--- config.mk ---
export PLATFORM = ihp-sg13g2
export DESIGN_NAME = alu_accumulator
export DESIGN_NICKNAME = d
export VERILOG_FILES = /design/src/rtl/alu_accumulator.sv
export SDC_FILE = /design/constraint.sdc
export NUM_CORES = 1
export LEC_CHECK = 0
export ABC_AREA = 1
export BUFFER_PORTS_ARGS = -buffer_cell sg13g2_buf_2
export CORE_UTILIZATION = 53
export DETAILED_ROUTE_END_ITERATION = 8
export GPL_TIMING_DRIVEN = 0
export MAX_ROUTING_LAYER = Metal4
export PLACE_DENSITY = 0.82
export SKIP_LAST_GASP = 1
export SLEW_MARGIN = 20
export SYNTH_ARGS = -nofsm -noshare
export SYNTH_HDL_FRONTEND = slang
export SYNTH_SLANG_ARGS = --single-unit
export TNS_END_PERCENT = 100
--- constraint.sdc ---
create_clock -name clk -period 2.1 [get_ports clk]
set_input_delay 0.21 -clock clk [delete_from_list [all_inputs] [get_ports clk]]
set_output_delay 0.21 -clock clk [all_outputs]
set_load 0.01 [all_outputs]
--- src/rtl/alu_accumulator.sv ---
// alu_accumulator: 8-bit accumulator stage behind the 4-bit ALU datapath.
// Operand B is always the accumulator's low nibble. Single-cycle ops commit on
// the accept edge. func=6 runs a MUL_CYCLES-iteration shift-add multiply.
// Optional build macro: ALU_ACCUMULATOR_HEX_EN adds a two-digit active-low
// 7-segment decode of acc on hex_lo / hex_hi.
module alu_accumulator #(
  parameter int MUL_CYCLES = 4
) (
  input  logic       clk,
  input  logic       reset,
  input  logic       op_valid,
  output logic       op_ready,
  input  logic [2:0] func,
  input  logic [3:0] a,
  output logic [7:0] acc,
  output logic       carry,
  output logic       result_valid,
  output logic       busy
`ifdef ALU_ACCUMULATOR_HEX_EN
  ,
  output logic [6:0] hex_lo,
  output logic [6:0] hex_hi
`endif
);

  localparam int CNT_W = (MUL_CYCLES > 1) ? $clog2(MUL_CYCLES) : 1;
  localparam logic [CNT_W-1:0] CNT_LAST = CNT_W'(MUL_CYCLES - 1);
  localparam logic [2:0] FUNC_MUL = 3'd6;

  typedef enum logic {
    S_IDLE = 1'b0,
    S_MUL  = 1'b1
  } state_e;

  state_e           state_q, state_d;
  logic [CNT_W-1:0] cnt_q, cnt_d;
  logic [3:0]       mcand_q, mcand_d;
  logic [3:0]       mplier_q, mplier_d;
  logic [7:0]       prod_q, prod_d;
  logic [7:0]       acc_q, acc_d;
  logic             carry_q, carry_d;
  logic             rv_q, rv_d;

  logic [3:0] b;
  logic       accept;
  logic [7:0] alu_res;
  logic       alu_c;
  logic [8:0] sum9;
  logic [7:0] addend;

  assign b      = acc_q[3:0];
  assign accept = op_valid & op_ready;
  assign sum9   = {1'b0, acc_q} + {5'b0, a};
  // Partial-product term for the current iteration: multiplicand shifted by the
  // iteration index, gated by the matching multiplier bit.
  assign addend = mplier_q[cnt_q] ? ({4'b0, mcand_q} << cnt_q) : 8'h00;

  // Single-cycle ALU result from operand a and the fed-back low nibble.
  always_comb begin
    alu_res = 8'h00;
    alu_c   = 1'b0;
    unique case (func)
      3'd0: alu_res = {4'b0, a} + {4'b0, b};
      3'd1: begin
        alu_res = sum9[7:0];
        alu_c   = sum9[8];
      end
      3'd2: alu_res = {a | b, a ^ b};
      3'd3: alu_res = {7'b0, |{a, b}};
      3'd4: alu_res = {7'b0, &{a, b}};
      3'd5: alu_res = {a, b};
      // Multiply never commits through this path; the FSM handles it.
      3'd6: alu_res = 8'h00;
      3'd7: alu_res = acc_q << a[2:0];
      default: alu_res = 8'h00;
    endcase
  end

  // Next-state and handshake outputs: IDLE accepts, MUL iterates the product.
  always_comb begin
    state_d  = state_q;
    cnt_d    = cnt_q;
    mcand_d  = mcand_q;
    mplier_d = mplier_q;
    prod_d   = prod_q;
    acc_d    = acc_q;
    carry_d  = carry_q;
    rv_d     = 1'b0;
    op_ready = 1'b0;
    busy     = 1'b0;
    unique case (state_q)
      S_IDLE: begin
        op_ready = 1'b1;
        if (accept) begin
          if (func == FUNC_MUL) begin
            state_d  = S_MUL;
            cnt_d    = '0;
            mcand_d  = a;
            mplier_d = b;
            prod_d   = 8'h00;
          end else begin
            acc_d   = alu_res;
            carry_d = alu_c;
            rv_d    = 1'b1;
          end
        end
      end
      S_MUL: begin
        busy   = 1'b1;
        prod_d = prod_q + addend;
        cnt_d  = cnt_q + 1'b1;
        if (cnt_q == CNT_LAST) begin
          // 4x4 product fits in 8 bits, so carry is always cleared here.
          acc_d   = prod_q + addend;
          carry_d = 1'b0;
          rv_d    = 1'b1;
          state_d = S_IDLE;
        end
      end
      default: state_d = S_IDLE;
    endcase
  end

  // State and datapath registers; synchronous reset also drops any in-flight multiply.
  always_ff @(posedge clk) begin
    if (reset) begin
      state_q  <= S_IDLE;
      cnt_q    <= '0;
      mcand_q  <= 4'h0;
      mplier_q <= 4'h0;
      prod_q   <= 8'h00;
      acc_q    <= 8'h00;
      carry_q  <= 1'b0;
      rv_q     <= 1'b0;
    end else begin
      state_q  <= state_d;
      cnt_q    <= cnt_d;
      mcand_q  <= mcand_d;
      mplier_q <= mplier_d;
      prod_q   <= prod_d;
      acc_q    <= acc_d;
      carry_q  <= carry_d;
      rv_q     <= rv_d;
    end
  end

  assign acc          = acc_q;
  assign carry        = carry_q;
  assign result_valid = rv_q;

`ifdef ALU_ACCUMULATOR_HEX_EN
  // Active-low segments, bit0 = a ... bit6 = g.
  function automatic logic [6:0] seg7(input logic [3:0] d);
    logic [6:0] s;
    unique case (d)
      4'h0: s = 7'b1000000;
      4'h1: s = 7'b1111001;
      4'h2: s = 7'b0100100;
      4'h3: s = 7'b0110000;
      4'h4: s = 7'b0011001;
      4'h5: s = 7'b0010010;
      4'h6: s = 7'b0000010;
      4'h7: s = 7'b1111000;
      4'h8: s = 7'b0000000;
      4'h9: s = 7'b0010000;
      4'hA: s = 7'b0001000;
      4'hB: s = 7'b0000011;
      4'hC: s = 7'b1000110;
      4'hD: s = 7'b0100001;
      4'hE: s = 7'b0000110;
      4'hF: s = 7'b0001110;
      default: s = 7'b1111111;
    endcase
    return s;
  endfunction

  assign hex_lo = seg7(acc_q[3:0]);
  assign hex_hi = seg7(acc_q[7:4]);
`endif

endmodule

--- ihp-sg13g2_excerpts/config.mk ---
# Excerpt of ihp-sg13g2/config.mk
# The design's config.mk overrides what is set with ?=.
export DONT_USE_CELLS += \
sg13g2_lgcp_1 \
sg13g2_sighold \
sg13g2_slgcp_1 \
sg13g2_dfrbp_2
export MIN_ROUTING_LAYER    ?= Metal2
export MAX_ROUTING_LAYER    ?= Metal5
--- ihp-sg13g2_excerpts/tech.lef ---
# Excerpt of ihp-sg13g2/lef/sg13g2_tech.lef
LAYER Metal1
  TYPE ROUTING ;
  DIRECTION HORIZONTAL ;
  PITCH 0.42 ;
  WIDTH 0.16 ;
END Metal1
LAYER Metal2
  TYPE ROUTING ;
  DIRECTION VERTICAL ;
  PITCH 0.48 ;
  WIDTH 0.20 ;
END Metal2
LAYER Metal3
  TYPE ROUTING ;
  DIRECTION HORIZONTAL ;
  PITCH 0.42 ;
  WIDTH 0.20 ;
END Metal3
LAYER Metal4
  TYPE ROUTING ;
  DIRECTION VERTICAL ;
  PITCH 0.48 ;
  WIDTH 0.20 ;
END Metal4
LAYER Metal5
  TYPE ROUTING ;
  DIRECTION HORIZONTAL ;
  PITCH 0.42 ;
  WIDTH 0.20 ;
END Metal5
# Excerpt of ihp-sg13g2/lef/sg13g2_stdcell.lef
SITE CoreSite
  CLASS CORE ;
  SIZE 0.48 BY 3.78 ;
END CoreSite
--- ihp-sg13g2_excerpts/setRC.tcl ---
# Excerpt of ihp-sg13g2/setRC.tcl
# Resistance in kohm and capacitance in pF, per um of wire. Final timing uses extracted values instead.
set_layer_rc -layer Metal2 -resistance 2.53519E-03 -capacitance 1.69121E-04
set_layer_rc -layer Metal3 -resistance 1.54329E-03 -capacitance 1.82832E-04
set_layer_rc -layer Metal4 -resistance 6.31424E-04 -capacitance 1.66454E-04
set_layer_rc -layer Metal5 -resistance 6.84051E-04 -capacitance 8.57431E-05
set_wire_rc -signal -resistance 2.07259E-03 -capacitance 1.73072E-04
set_wire_rc -clock -resistance 2.48603E-03 -capacitance 1.44812E-04
--- ihp-sg13g2_excerpts/cells.lib ---
/* Parts of the Liberty data used for synthesis and timing (excerpt, values as in the source). It
   holds, for a selection of cell families, the type with the most total area after synthesis (run
   1). It also covers part of the worst setup path after synthesis (run 1). Some of that path's arcs
   have their delay table, in full. Other cells, attributes and tables are omitted. */
/* ihp-sg13g2/lib/sg13g2_stdcell_typ_1p20V_25C.lib */
library (sg13g2_stdcell_typ_1p20V_25C) {
  delay_model : table_lookup;
  capacitive_load_unit (1,pf);
  leakage_power_unit : "1pW";
  time_unit : "1ns";
  voltage_unit : "1V";
  input_threshold_pct_fall : 50;
  input_threshold_pct_rise : 50;
  nom_temperature : 25;
  nom_voltage : 1.2;
  output_threshold_pct_fall : 50;
  output_threshold_pct_rise : 50;
  slew_lower_threshold_pct_fall : 20;
  slew_lower_threshold_pct_rise : 20;
  slew_upper_threshold_pct_fall : 80;
  slew_upper_threshold_pct_rise : 80;
  operating_conditions (sg13g2_stdcell_typ_1p20V_25C) {
    process : 1;
    temperature : 25;
    voltage : 1.2;
  }
  lu_table_template (TIMING_DELAY_7x7ds1) {
    variable_1 : input_net_transition;
    variable_2 : total_output_net_capacitance;
  }
  cell (sg13g2_a21oi_1) {
    area : 9.072;
    cell_leakage_power : 114.477;
    pin (Y) {
      direction : "output";
      function : "!((A1*A2)+B1)";
    }
    pin (A1) {
      direction : "input";
      capacitance : 0.00301392;
      rise_capacitance : 0.00298592;
      fall_capacitance : 0.00304192;
    }
    pin (A2) {
      direction : "input";
      capacitance : 0.00304949;
      rise_capacitance : 0.00309582;
      fall_capacitance : 0.00300316;
    }
    pin (B1) {
      direction : "input";
      capacitance : 0.00287829;
      rise_capacitance : 0.0029488;
      fall_capacitance : 0.00280779;
    }
  }
  cell (sg13g2_dfrbpq_1) {
    area : 48.9888;
    cell_leakage_power : 510.516;
    pin (Q) {
      direction : "output";
      function : "IQ";
    }
    pin (CLK) {
      direction : "input";
      capacitance : 0.00276968;
      rise_capacitance : 0.00296935;
      fall_capacitance : 0.00253673;
    }
    pin (D) {
      direction : "input";
      capacitance : 0.00141962;
      rise_capacitance : 0.00140953;
      fall_capacitance : 0.00142972;
    }
    pin (RESET_B) {
      direction : "input";
      capacitance : 0.00508666;
      rise_capacitance : 0.00509659;
      fall_capacitance : 0.00507838;
    }
    ff (IQ,IQN) {
      clear : "RESET_B'";
      clocked_on : "CLK";
      next_state : "D";
    }
  }
  cell (sg13g2_inv_1) {
    area : 5.4432;
    cell_leakage_power : 63.0032;
    pin (Y) {
      direction : "output";
      function : "!(A)";
    }
    pin (A) {
      direction : "input";
      capacitance : 0.00286745;
      rise_capacitance : 0.0029192;
      fall_capacitance : 0.00281571;
    }
  }
  cell (sg13g2_nand2_1) {
    area : 7.2576;
    cell_leakage_power : 81.2456;
    pin (Y) {
      direction : "output";
      function : "!(A*B)";
    }
    pin (A) {
      direction : "input";
      capacitance : 0.00288593;
      rise_capacitance : 0.00292764;
      fall_capacitance : 0.00284422;
    }
    pin (B) {
      direction : "input";
      capacitance : 0.00297812;
      rise_capacitance : 0.00309603;
      fall_capacitance : 0.0028602;
    }
  }
  cell (sg13g2_nand2_2) {
    area : 10.8864;
    pin (Y) {
      direction : "output";
      function : "!(A*B)";
      timing () {
        related_pin : "B";
        timing_sense : negative_unate;
        timing_type : combinational;
        cell_rise (TIMING_DELAY_7x7ds1) {
          index_1 ("0.0186, 0.0966, 0.174, 0.3294, 0.6408, 1.263, 2.5074");
          index_2 ("0.001, 0.0468, 0.078, 0.1296, 0.216, 0.36, 0.6");
          values ( \
            "0.0246127, 0.0903247, 0.133784, 0.205462, 0.325464, 0.525477, 0.858124", \
            "0.0487727, 0.133504, 0.17829, 0.250165, 0.370137, 0.570481, 0.902809", \
            "0.0611994, 0.168046, 0.21761, 0.292105, 0.412426, 0.612261, 0.945095", \
            "0.0776601, 0.22231, 0.28416, 0.370306, 0.49817, 0.700453, 1.03333", \
            "0.0970966, 0.301209, 0.384331, 0.496352, 0.649772, 0.871069, 1.21215", \
            "0.117837, 0.402762, 0.52099, 0.672913, 0.87744, 1.15228, 1.53852", \
            "0.135257, 0.528177, 0.697817, 0.918504, 1.20165, 1.57283, 2.06489" \
          );
        }
      }
    }
    pin (A) {
      direction : "input";
      capacitance : 0.00559162;
      rise_capacitance : 0.00568422;
      fall_capacitance : 0.00549903;
    }
    pin (B) {
      direction : "input";
      capacitance : 0.00571313;
      rise_capacitance : 0.00595231;
      fall_capacitance : 0.00547395;
    }
  }
  cell (sg13g2_o21ai_1) {
    area : 9.072;
    cell_leakage_power : 126.64;
    pin (Y) {
      direction : "output";
      function : "!((A1+A2)*B1)";
      timing () {
        related_pin : "A1";
        timing_sense : negative_unate;
        timing_type : combinational;
        cell_rise (TIMING_DELAY_7x7ds1) {
          index_1 ("0.0186, 0.0966, 0.174, 0.3294, 0.6408, 1.263, 2.5074");
          index_2 ("0.001, 0.0234, 0.039, 0.0648, 0.108, 0.18, 0.3");
          values ( \
            "0.0668415, 0.223627, 0.330984, 0.508018, 0.804765, 1.29807, 2.12143", \
            "0.0953483, 0.256032, 0.363672, 0.540956, 0.837477, 1.33134, 2.15476", \
            "0.113884, 0.283765, 0.391799, 0.569293, 0.86581, 1.36012, 2.18272", \
            "0.14018, 0.334521, 0.447091, 0.626565, 0.923634, 1.41808, 2.24234", \
            "0.177062, 0.419033, 0.545726, 0.737104, 1.04045, 1.5361, 2.35958", \
            "0.230108, 0.545586, 0.69841, 0.92049, 1.25197, 1.76604, 2.59242", \
            "0.311662, 0.729801, 0.929623, 1.20332, 1.59581, 2.17108, 3.04503" \
          );
        }
      }
    }
    pin (A1) {
      direction : "input";
      capacitance : 0.00337155;
      rise_capacitance : 0.00346418;
      fall_capacitance : 0.00327892;
    }
    pin (A2) {
      direction : "input";
      capacitance : 0.0033406;
      rise_capacitance : 0.00352754;
      fall_capacitance : 0.00315366;
    }
    pin (B1) {
      direction : "input";
      capacitance : 0.00320963;
      rise_capacitance : 0.00329962;
      fall_capacitance : 0.00311964;
    }
  }
}
* Cells and area after synthesis (run 1), for the excerpt's cell types *
cells by type
  cell type         count  area (sq um)
  dfrbpq_1          29     1420.7
  a21oi_1           53     480.8
  nand2_1           55     399.2
  o21ai_1           38     344.7
  inv_1             40     217.7
  nand2_2           10     108.9
  other types (22)  96     952.4
  total             321    3924.4

* Slew, load and delay along the worst setup path after synthesis (run 1) *
No wires, ideal clock.

start of the path
  path kind = register to register
  launch clock arrival = 0.0000 ns

arc by arc
  cell type  timing arc  transitions   input transition (ns)  fanout  load (pF)  cell delay (ns)  arrival at the output (ns)
  dfrbpq_1   CLK to Q    rise to fall  0.0000                 2       0.0223     0.1975           0.1975
  buf_16     A to X      fall to fall  0.0757                 10      0.0324     0.0959           0.2934
  nand2_2    B to Y      fall to rise  0.0239                 1       0.0057     0.0331           0.3265
  nand2_2    A to Y      rise to fall  0.0259                 2       0.0083     0.0462           0.3727
  nor2b_2    A to Y      fall to rise  0.0384                 6       0.0176     0.0868           0.4595
  nand3_1    A to Y      rise to fall  0.0922                 4       0.0124     0.1430           0.6025
  o21ai_1    A1 to Y     fall to rise  0.1322                 3       0.0094     0.1656           0.7680
  nand2_1    A to Y      rise to fall  0.1352                 1       0.0055     0.0842           0.8523
  nand2_2    A to Y      fall to rise  0.0635                 3       0.0121     0.0506           0.9029
  nand2_2    A to Y      rise to fall  0.0433                 1       0.0055     0.0449           0.9478
  nand2_2    A to Y      fall to rise  0.0415                 3       0.0121     0.0437           0.9915
  nand2_2    A to Y      rise to fall  0.0454                 1       0.0055     0.0455           1.0370
  nand2_2    A to Y      fall to rise  0.0415                 3       0.0122     0.0438           1.0808
  nand2_2    A to Y      rise to fall  0.0433                 1       0.0055     0.0449           1.1257
  nand2_2    A to Y      fall to rise  0.0404                 3       0.0121     0.0434           1.1691
  nand2_2    A to Y      rise to fall  0.0512                 2       0.0057     0.0477           1.2168
  nand3_1    A to Y      fall to rise  0.0429                 1       0.0031     0.0396           1.2564
  nand3_1    B to Y      rise to fall  0.0388                 2       0.0061     0.0913           1.3476
  a21oi_1    A1 to Y     fall to rise  0.0760                 1       0.0014     0.0683           1.4160

end of the path
  data arrival time = 1.4160 ns
  data required time = 1.9738 ns
  setup slack = 0.5578 ns

==> results of run 1 <==
## final cells by class
type / instances / area [um2] / area share, %
multi-input combinational: 239 / 2143 / 47.01
sequential: 29 / 1421 / 31.17
tie: 29 / 210.5 / 4.618
buffer: 10 / 117.9 / 2.588
inverter: 42 / 235.9 / 5.175
timing repair buffer: 34 / 283.0 / 6.210
clock inverter: 3 / 16.33 / 0.3583
clock buffer: 9 / 130.6 / 2.866
## power by group
group / switching (mW) / total (mW) / internal, mW
Combinational: 0.115 / 0.176 / 0.0610
Clock: 0.135 / 0.296 / 0.160
Sequential: 0.0160 / 0.792 / 0.776
Total: 0.266 / 1.26 / 0.997
## cells in the mapped netlist, types with 4 or more instances
library cell	count	area [um2]
nand2_1	55	399.2
a21oi_1	53	480.8
inv_1	40	217.7
o21ai_1	38	344.7
dfrbpq_1	29	1421
nor2_1	22	159.7
nand3_1	14	127.0
nand2_2	10	108.9
buf_1	8	58.06
nor3_1	8	72.58
a221oi_1	6	87.09
nand4_1	6	65.32
and2_1	5	45.36
nand2b_1	5	45.36
a22oi_1	4	43.39
## metal layers
layer,GRT usage (%),up-vias,share of wire [%]
Metal1,-,1230,-
Metal2,21.03,1052,51
Metal3,12.40,114,41
Metal4,0.4580,0,8.3
Metal5,-,-,0
## registers in the layout, summed over array words and instances, names as in the netlist
signal / cells
mplier_q: 4
acc: 8
prod_q: 8
cnt_q: 2
carry: 1
result_valid: 1
mcand_q: 4
state_q: 1
## cells by family after synthesis
logic type      Yosys count  synth area share, %
compound gates          102                24.69
simple gates            133                28.43
buf+inv                  52                9.016
xor+xnor                  4                1.479
other cells               1               0.1849
flops                    29                36.20
## worst max path at each step
stage	cells after the start	from	end	slack, ns
3_5_place_dp	19	cnt_q[0]	acc[7]	0.15
6_report	19	cnt_q[0]	acc[7]	0.12
5_1_grt	19	cnt_q[0]	acc[7]	-0.07
2_1_floorplan	18	cnt_q[0]	prod_q[7]	0.56
3_3_place_gp	17	cnt_q[0]	acc[7]	0.33
4_1_cts	19	cnt_q[0]	acc[7]	0.11
## timing repair
item | 4_1_cts | 5_1_grt
endpoints found under the setup margin | 0 | 4
setup buffers | 0 | 2
endpoints found under the hold margin | 0 | 0
## critical path, delay by kind of cell, from the launching register on
family                 cells  cell delay [ns]
AOI/OAI and AO/OA          2             0.30
and+or+nand+nor           15             1.10
buffers and inverters      2             0.23
DFF                        1             0.22
==> qor.csv, run 1 <==
metric;value;unit
Final TNS setup;0;ns
GP Congestion;0.6008;
CP Max Fanout;8;
CTS Buf Count;9;
Post-Synthesis Cells;321;
Post-synth top flop;dfrbpq_1;
Reg2Reg Depth;19;
post-synthesis register bit count;29;
crit path launch type;flip-flop;
root buffer cell;buf_4;
Metal3 wire length;3398;um
largest net degree at the start of global routing;9;
die height;121.1;um
CP endpoint kind;flip-flop;
CORE AREA;0.007105;mm2
Well Taps;0;
initial antenna violation count;0;
cell area after synthesis;0.003925;mm2
CTS max path bufs;2;
io pins;22;
Starting DRT DRC Count;230;
commonest non-fill, non-tap cell in the layout;nand2_1;
ANT cells;0;
Max stage delay cell, worst path;dfrbpq_1;
PnR worst setup slack;0.1156;ns
Clock H-tree levels;3;
Max Slew Vio Count;0;
Max Cap Viol;0;
CTS tree;done;
via count;2396;
FILL cells;403;
Peak VDD IR;3.474;mV
share of cells above drive strength 1;11.14;%
cells along the critical path;buf_16, buf_1, nand2_2, nand2_2, nor2b_2, nand3_1, o21ai_1, nand2_1, nand2_2, nand2_2, nand2_2, nand2_2, nand2_2, nand2_2, nand2_2, nand2_2, nand3_1, nand3_1, a21oi_1;
vias in the first global route;2256;
Residual DRC;0;
status;completed;
IO buf count;20;
Area growth syn-to-layout;16.13;%
Period Utilization, post-route;94.49;%
Fmax;503.9;MHz
Hold Crit Class;input port to flip-flop;
Routed WL;8300;um
Synth Warn #;1;
GRT Total Usage;11.40;%
wire length on Metal2;4213;um
hold depth;2;
Worst Path Arrival;2.08;ns
setup skew after layout;0.005104;ns
Metal4 routed WL;688;um
Num Clock Sinks;29;
dpl hpwl;6602;um
Routed WL per cell;21.01;um
PD cells;277.1;mW/mm2
number of nets still failing antenna checks after routing;0;
final net count;404;
Skew-Pair Late Insertion Delay;0.22;ns
die width;121.1;um
Placement Cell Area;0.004396;mm2
final core utilization;64.15;%
count of final hold-check violations;0;
critical path class;flip-flop to flip-flop;
Yosys cell types;28;
drt first pass iters;5;
Final min period;1.984;ns
fin cells;395;
hold_ws;0.1804;ns
initial core utilization;55.23;%
Std-Cell Rows;22;
Final Cell Area;0.004558;mm2
worst reg-to-reg setup slack;0.12;ns
Crit path largest cell delay;0.22;ns
total power;1.263;mW
GRT overflow;0;
max-fanout violation count;0;
Syn Area/Cell;12.23;um2
HP Start;reset;
die area;0.01465;mm2
Setup violations, final;0;
register area share after synthesis;36.20;%
hold worst-path end;acc[5];
leakage power;175.3;nW
Placement Setup Slack;0.1480;ns
Worst-Margin Slew;0.4504;ns
clock-pin slew on the worst setup and hold paths;0.04;ns
Reg2Reg Capture Point;acc[7];
FF-to-FF Start;cnt_q[0];
Slew headroom;82.04;%
via/cell ratio;6.066;
most frequent cells in the layout;nand2_1, a21oi_1, inv_1;
Critical Path RT;2.19;ns
Hold Buf Count CTS;0;
most frequent cell on the critical path;nand2_2;
first-pass GRT wire length;13220;um
Post-CTS Resized;0;
placed cell count;381;
Power figures use the tool's default switching activity.
==> run 2, diff against run 1 <==
Settings changed: ABC_AREA 1 to not set, PLACE_DENSITY 0.82 to 0.81.
==> qor.csv, run 2 <==
metric;value;unit
GP Congestion;0.5768;
internal cell power;1.008;mW
via count;2912;
Slew headroom;84.60;%
Final min period;1.799;ns
cells along the critical path;buf_2, buf_1, and2_1, a221oi_1, o21ai_1, a21o_2, nand4_1, xnor2_1, a221oi_1, nor4_1, a21oi_1, o21ai_1;
Clock H-tree levels;3;
Clock Power Share;23.4;%
CORE AREA;0.008535;mm2
CP top delay family;compound AO/OA/AOI/OAI gates;
Routed WL per cell;23.49;um
max-fanout violation count;0;
WP buf/inv;2;
Post-CTS Resized;0;
CTS Buf Count;9;
Area growth syn-to-layout;14.42;%
Hold Buf Count CTS;0;
Worst-Margin Slew;0.3862;ns
Std-Cell Rows;24;
sw frac;21.00;%
GRT overflow;0;
register area share after synthesis;29.95;%
most frequent cells in the layout;nand2_1, a21oi_1, buf_1;
Peak VDD IR;2.485;mV
CTS tree;done;
count leader, synth;nand2_1;
number of nets still failing antenna checks after routing;0;
Reg2Reg Depth;12;
dpl hpwl;8350;um
Worst Path Arrival;1.90;ns
Yosys cell types;34;
die width;129.6;um
FF-to-FF Start;acc[1];
Synth top area share;29.95;%
post-synthesis register bit count;29;
CP endpoint kind;flip-flop;
PD cells;235.0;mW/mm2
initial core utilization;55.59;%
register share of total power;60.7;%
Well Taps;0;
crit path launch type;flip-flop;
via/cell ratio;6.457;
Routed WL;10590;um
io pins;22;
Final TNS setup;0;ns
die height;129.6;um
Residual DRC;0;
Max stage delay cell, worst path;dfrbpq_1;
root buffer cell;buf_4;
hold depth;2;
synth cell count leaders;nand2_1, a21oi_1, o21ai_1, nor2_1, dfrbpq_1;
share of cells above drive strength 1;9.091;%
Yosys top cell by area;dfrbpq_1;
largest net degree at the start of global routing;9;
Period Utilization, post-route;85.68;%
leakage power;216.2;nW
die area;0.01680;mm2
Synth Warn #;1;
Syn Area/Cell;12.82;um2
hold_ws;0.1807;ns
CP Max Fanout;8;
ANT cells;0;
clock-pin slew on the worst setup and hold paths;0.04;ns
Fmax;555.8;MHz
CTS max path bufs;2;
worst reg-to-reg setup slack;0.30;ns
HP Start;reset;
Post-synth top flop;dfrbpq_1;
drt first pass iters;5;
initial antenna violation count;0;
status;completed;
GRT Total Usage;12.21;%
hold worst-path end;result_valid;
setup skew after layout;0.003951;ns
postcts setup bufs;0;
dominant cells by area after synthesis;dfrbpq_1, a21oi_1, nand2_1;
final net count;460;
Setup violations, final;0;
Max Slew Vio Count;0;
Crit path largest cell delay;0.19;ns
Reg2Reg Capture Point;acc[7];
Critical Path RT;2.20;ns
Post-Synthesis Cells;370;
Hold Crit Class;input port to flip-flop;
Skew-Pair Late Insertion Delay;0.22;ns
first-pass GRT wire length;17010;um
vias in the first global route;2760;
count of final hold-check violations;0;
cell area after synthesis;0.004745;mm2
RSZ-0062 raised after global routing;no;
Starting DRT DRC Count;299;
Max Cap Viol;0;
Comb power frac;15.8;%
Num Clock Sinks;29;
commonest non-fill, non-tap cell in the layout;nand2_1;
NetSw;268.0;uW
critical path class;flip-flop to flip-flop;
IO buf count;20;
==> run 2: cells by family (layout without fill, tap and decap cells) <==
| logic type | after synthesis | in the layout | synth area share [%] |
|---|---|---|---|
| buffers and inverters | 39 | 92 | 6.731 |
| AO/OA/AOI/OAI | 104 | 104 | 22.10 |
| multiplexers | 12 | 12 | 5.010 |
| XOR/XNOR | 17 | 17 | 5.201 |
| flip-flops | 29 | 29 | 29.95 |
| AND/OR/NAND/NOR | 168 | 168 | 30.86 |
| other | 1 | 29 | 0.1530 |
==> run 2: area by class of cell <==
| cell class | instances | area, um2 |
|---|---|---|
| Fill cell | 463 | 3106 |
| Multi-Input combinational cell | 301 | 2997 |
| Sequential cell | 29 | 1421 |
| Timing Repair Buffer | 41 | 333.9 |
| Buffer | 23 | 226.8 |
| Tie cell | 29 | 210.5 |
| Clock buffer | 9 | 130.6 |
| Inverter | 16 | 92.53 |
| Clock inverter | 3 | 16.33 |
==> run 2: worst max-delay path by stage <==
stage,endpoint,depth (start not counted),slack [ns],start
2_1_floorplan,acc[7],11,0.61,acc[0]
3_3_place_gp,acc[7],12,0.44,a[0]
3_5_place_dp,acc[3],11,0.22,func[1]
4_1_cts,acc[5],12,0.35,cnt_q[1]
5_1_grt,acc[7],12,0.16,acc[1]
6_report,acc[7],12,0.30,acc[1]
==> run 2: through the flow <==
step | power [mW] | cells | utilization, % | cell area, um2 | setup WS, ns
detailed placement | 0.9794 | 439 | 61.88 | 5282 | 0.2213
finish | 1.276 | 451 | 63.61 | 5429 | 0.3008
floorplan | 0.9154 | 398 | - | 4948 | 0.6131
CTS | 1.280 | 451 | 63.61 | 5429 | 0.3466
global route | 1.327 | 451 | 63.61 | 5429 | 0.1604
global placement | 0.9644 | 418 | 60.10 | 5129 | 0.4422
==> run 2: power by group through the flow <==
stage	Combinational [mW]	Sequential (mW)	Clock, mW
3_3_place_gp	0.181	0.783	0
4_1_cts	0.197	0.775	0.308
2_1_floorplan	0.133	0.783	0
3_5_place_dp	0.196	0.783	0
5_1_grt	0.220	0.776	0.331
6_report	0.202	0.775	0.299
==> run 2: layer usage <==
| layer | global-route usage [%] | wire, um | vias to the layer above |
|---|---|---|---|
| Metal4 | 0.2490 | 913 | 0 |
| Metal1 | - | - | 1451 |
| Metal2 | 23.43 | 5258 | 1297 |
| Metal5 | - | 0 | - |
| Metal3 | 12.75 | 4422 | 164 |
==> run 3, diff against run 2 <==
Settings changed: CORE_UTILIZATION 53 to 50, PLACE_DENSITY 0.81 to 0.78.
==> qor.csv, run 3 (synthesis results as in run 2) <==
metric;value;unit
Well Taps;0;
dpl hpwl;8288;um
initial antenna violation count;0;
share of cells above drive strength 1;9.091;%
via/cell ratio;6.532;
crit path launch type;flip-flop;
Clock H-tree levels;3;
CORE AREA;0.009163;mm2
max-fanout violation count;0;
Final TNS setup;0;ns
Final min period;1.805;ns
final net count;460;
Fmax;554.1;MHz
CTS Buf Count;9;
WP buf/inv;3;
RSZ-0062 raised after global routing;no;
Period Utilization, post-route;85.94;%
GP Congestion;0.5453;
Peak VDD IR;2.121;mV
Skew-Pair Late Insertion Delay;0.23;ns
Routed WL per cell;23.37;um
GRT Total Usage;11.71;%
drt first pass iters;5;
CTS max path bufs;2;
Worst-Margin Slew;0.3863;ns
Critical Path RT;2.19;ns
CP top delay family;simple AND/OR/NAND/NOR gates;
cells along the critical path;buf_4, buf_1, inv_1, a21oi_1, or3_1, nand3_1, a21o_1, and2_1, xnor2_1, xor2_1, nor2_1, o21ai_1;
CP Max Fanout;8;
commonest non-fill, non-tap cell in the layout;nand2_1;
HP Start;reset;
number of nets still failing antenna checks after routing;0;
critical path class;flip-flop to flip-flop;
die height;132.4;um
count of final hold-check violations;0;
most frequent cells in the layout;nand2_1, a21oi_1, buf_1;
Area growth syn-to-layout;14.42;%
Crit path largest cell delay;0.19;ns
Setup violations, final;0;
Num Clock Sinks;29;
postcts setup bufs;0;
Worst Path Arrival;1.89;ns
CP Launch Point;cnt_q[1];
Starting DRT DRC Count;331;
ANT cells;0;
CP endpoint kind;flip-flop;
PnR worst setup slack;0.2952;ns
die area;0.01753;mm2
Max Slew Vio Count;0;
Max Cap Viol;0;
via count;2946;
IO buf count;20;
CTS tree;done;
status;completed;
Max stage delay cell, worst path;dfrbpq_1;
first-pass GRT wire length;16760;um
Slew headroom;84.59;%
leakage power;247.8;nW
Residual DRC;0;
die width;132.4;um
setup skew after layout;0.01247;ns
Routed WL;10540;um
largest net degree at the start of global routing;9;
clock-pin slew on the worst setup and hold paths;0.04;ns
initial core utilization;51.78;%
Hold Buf Count CTS;0;
FF-to-FF Start;cnt_q[1];
Std-Cell Rows;25;
io pins;22;
root buffer cell;buf_4;
Placement Setup Slack;0.2585;ns
GRT overflow;0;
vias in the first global route;2758;
PD cells;235.7;mW/mm2
Hold Crit Class;input port to flip-flop;
Post-CTS Resized;0;
run 3: cell counts in the layout (fill, tap and decap cells not counted):
Identical to the previous run, type by type.
run 3: metrics by stage:
stage	hold WS, ns	util (%)	instances	cell area, um2	total power [mW]
2_1_floorplan	0.2781	-	398	4948	0.9154
3_3_place_gp	0.2986	55.98	418	5129	0.9653
3_5_place_dp	0.3115	57.64	439	5282	0.9793
4_1_cts	0.1757	59.25	451	5429	1.284
5_1_grt	0.1796	59.25	451	5429	1.334
6_report	0.1900	59.25	451	5429	1.280
run 3: area by class of cell:
class | instances | area [um2]
Tie cell | 29 | 210.5
Timing Repair Buffer | 41 | 333.9
Clock buffer | 9 | 130.6
Fill cell | 542 | 3734
Buffer | 23 | 226.8
Inverter | 16 | 92.53
Sequential cell | 29 | 1421
Multi-Input combinational cell | 301 | 2997
Clock inverter | 3 | 16.33
run 3: path summary, 6_finish.rpt:
| check | to | cells after the start | slack (ns) |
|---|---|---|---|
| worst max-delay path | acc[5] | 12 | 0.30 |
| worst min-delay path | result_valid | 2 | 0.19 |
| worst max register to register | acc[5] | 12 | 0.30 |
| worst min register to register | carry | 2 | 0.32 |
run 3: layer usage:
| metal | wire, um | GRT usage, % |
|---|---|---|
| Metal2 | 5004 | 21.23 |
| Metal5 | 0 | - |
| Metal4 | 888 | 0.1615 |
| Metal3 | 4647 | 13.22 |
run 3: worst register-to-register path, stage by stage (launching register included):
cell and delay, ns:
dfrbpq_1 0.19, buf_4 0.10, buf_1 0.16, inv_1 0.12, a21oi_1 0.12, or3_1 0.15
nand3_1 0.09, a21o_1 0.16, and2_1 0.10, xnor2_1 0.16, xor2_1 0.15, nor2_1 0.07
o21ai_1 0.11
run 3: power by group:
group	switching [mW]	total, mW	internal [mW]
registers	0.0101	0.775	0.765
clock network	0.143	0.303	0.161
logic	0.119	0.201	0.0821
total	0.272	1.28	1.01
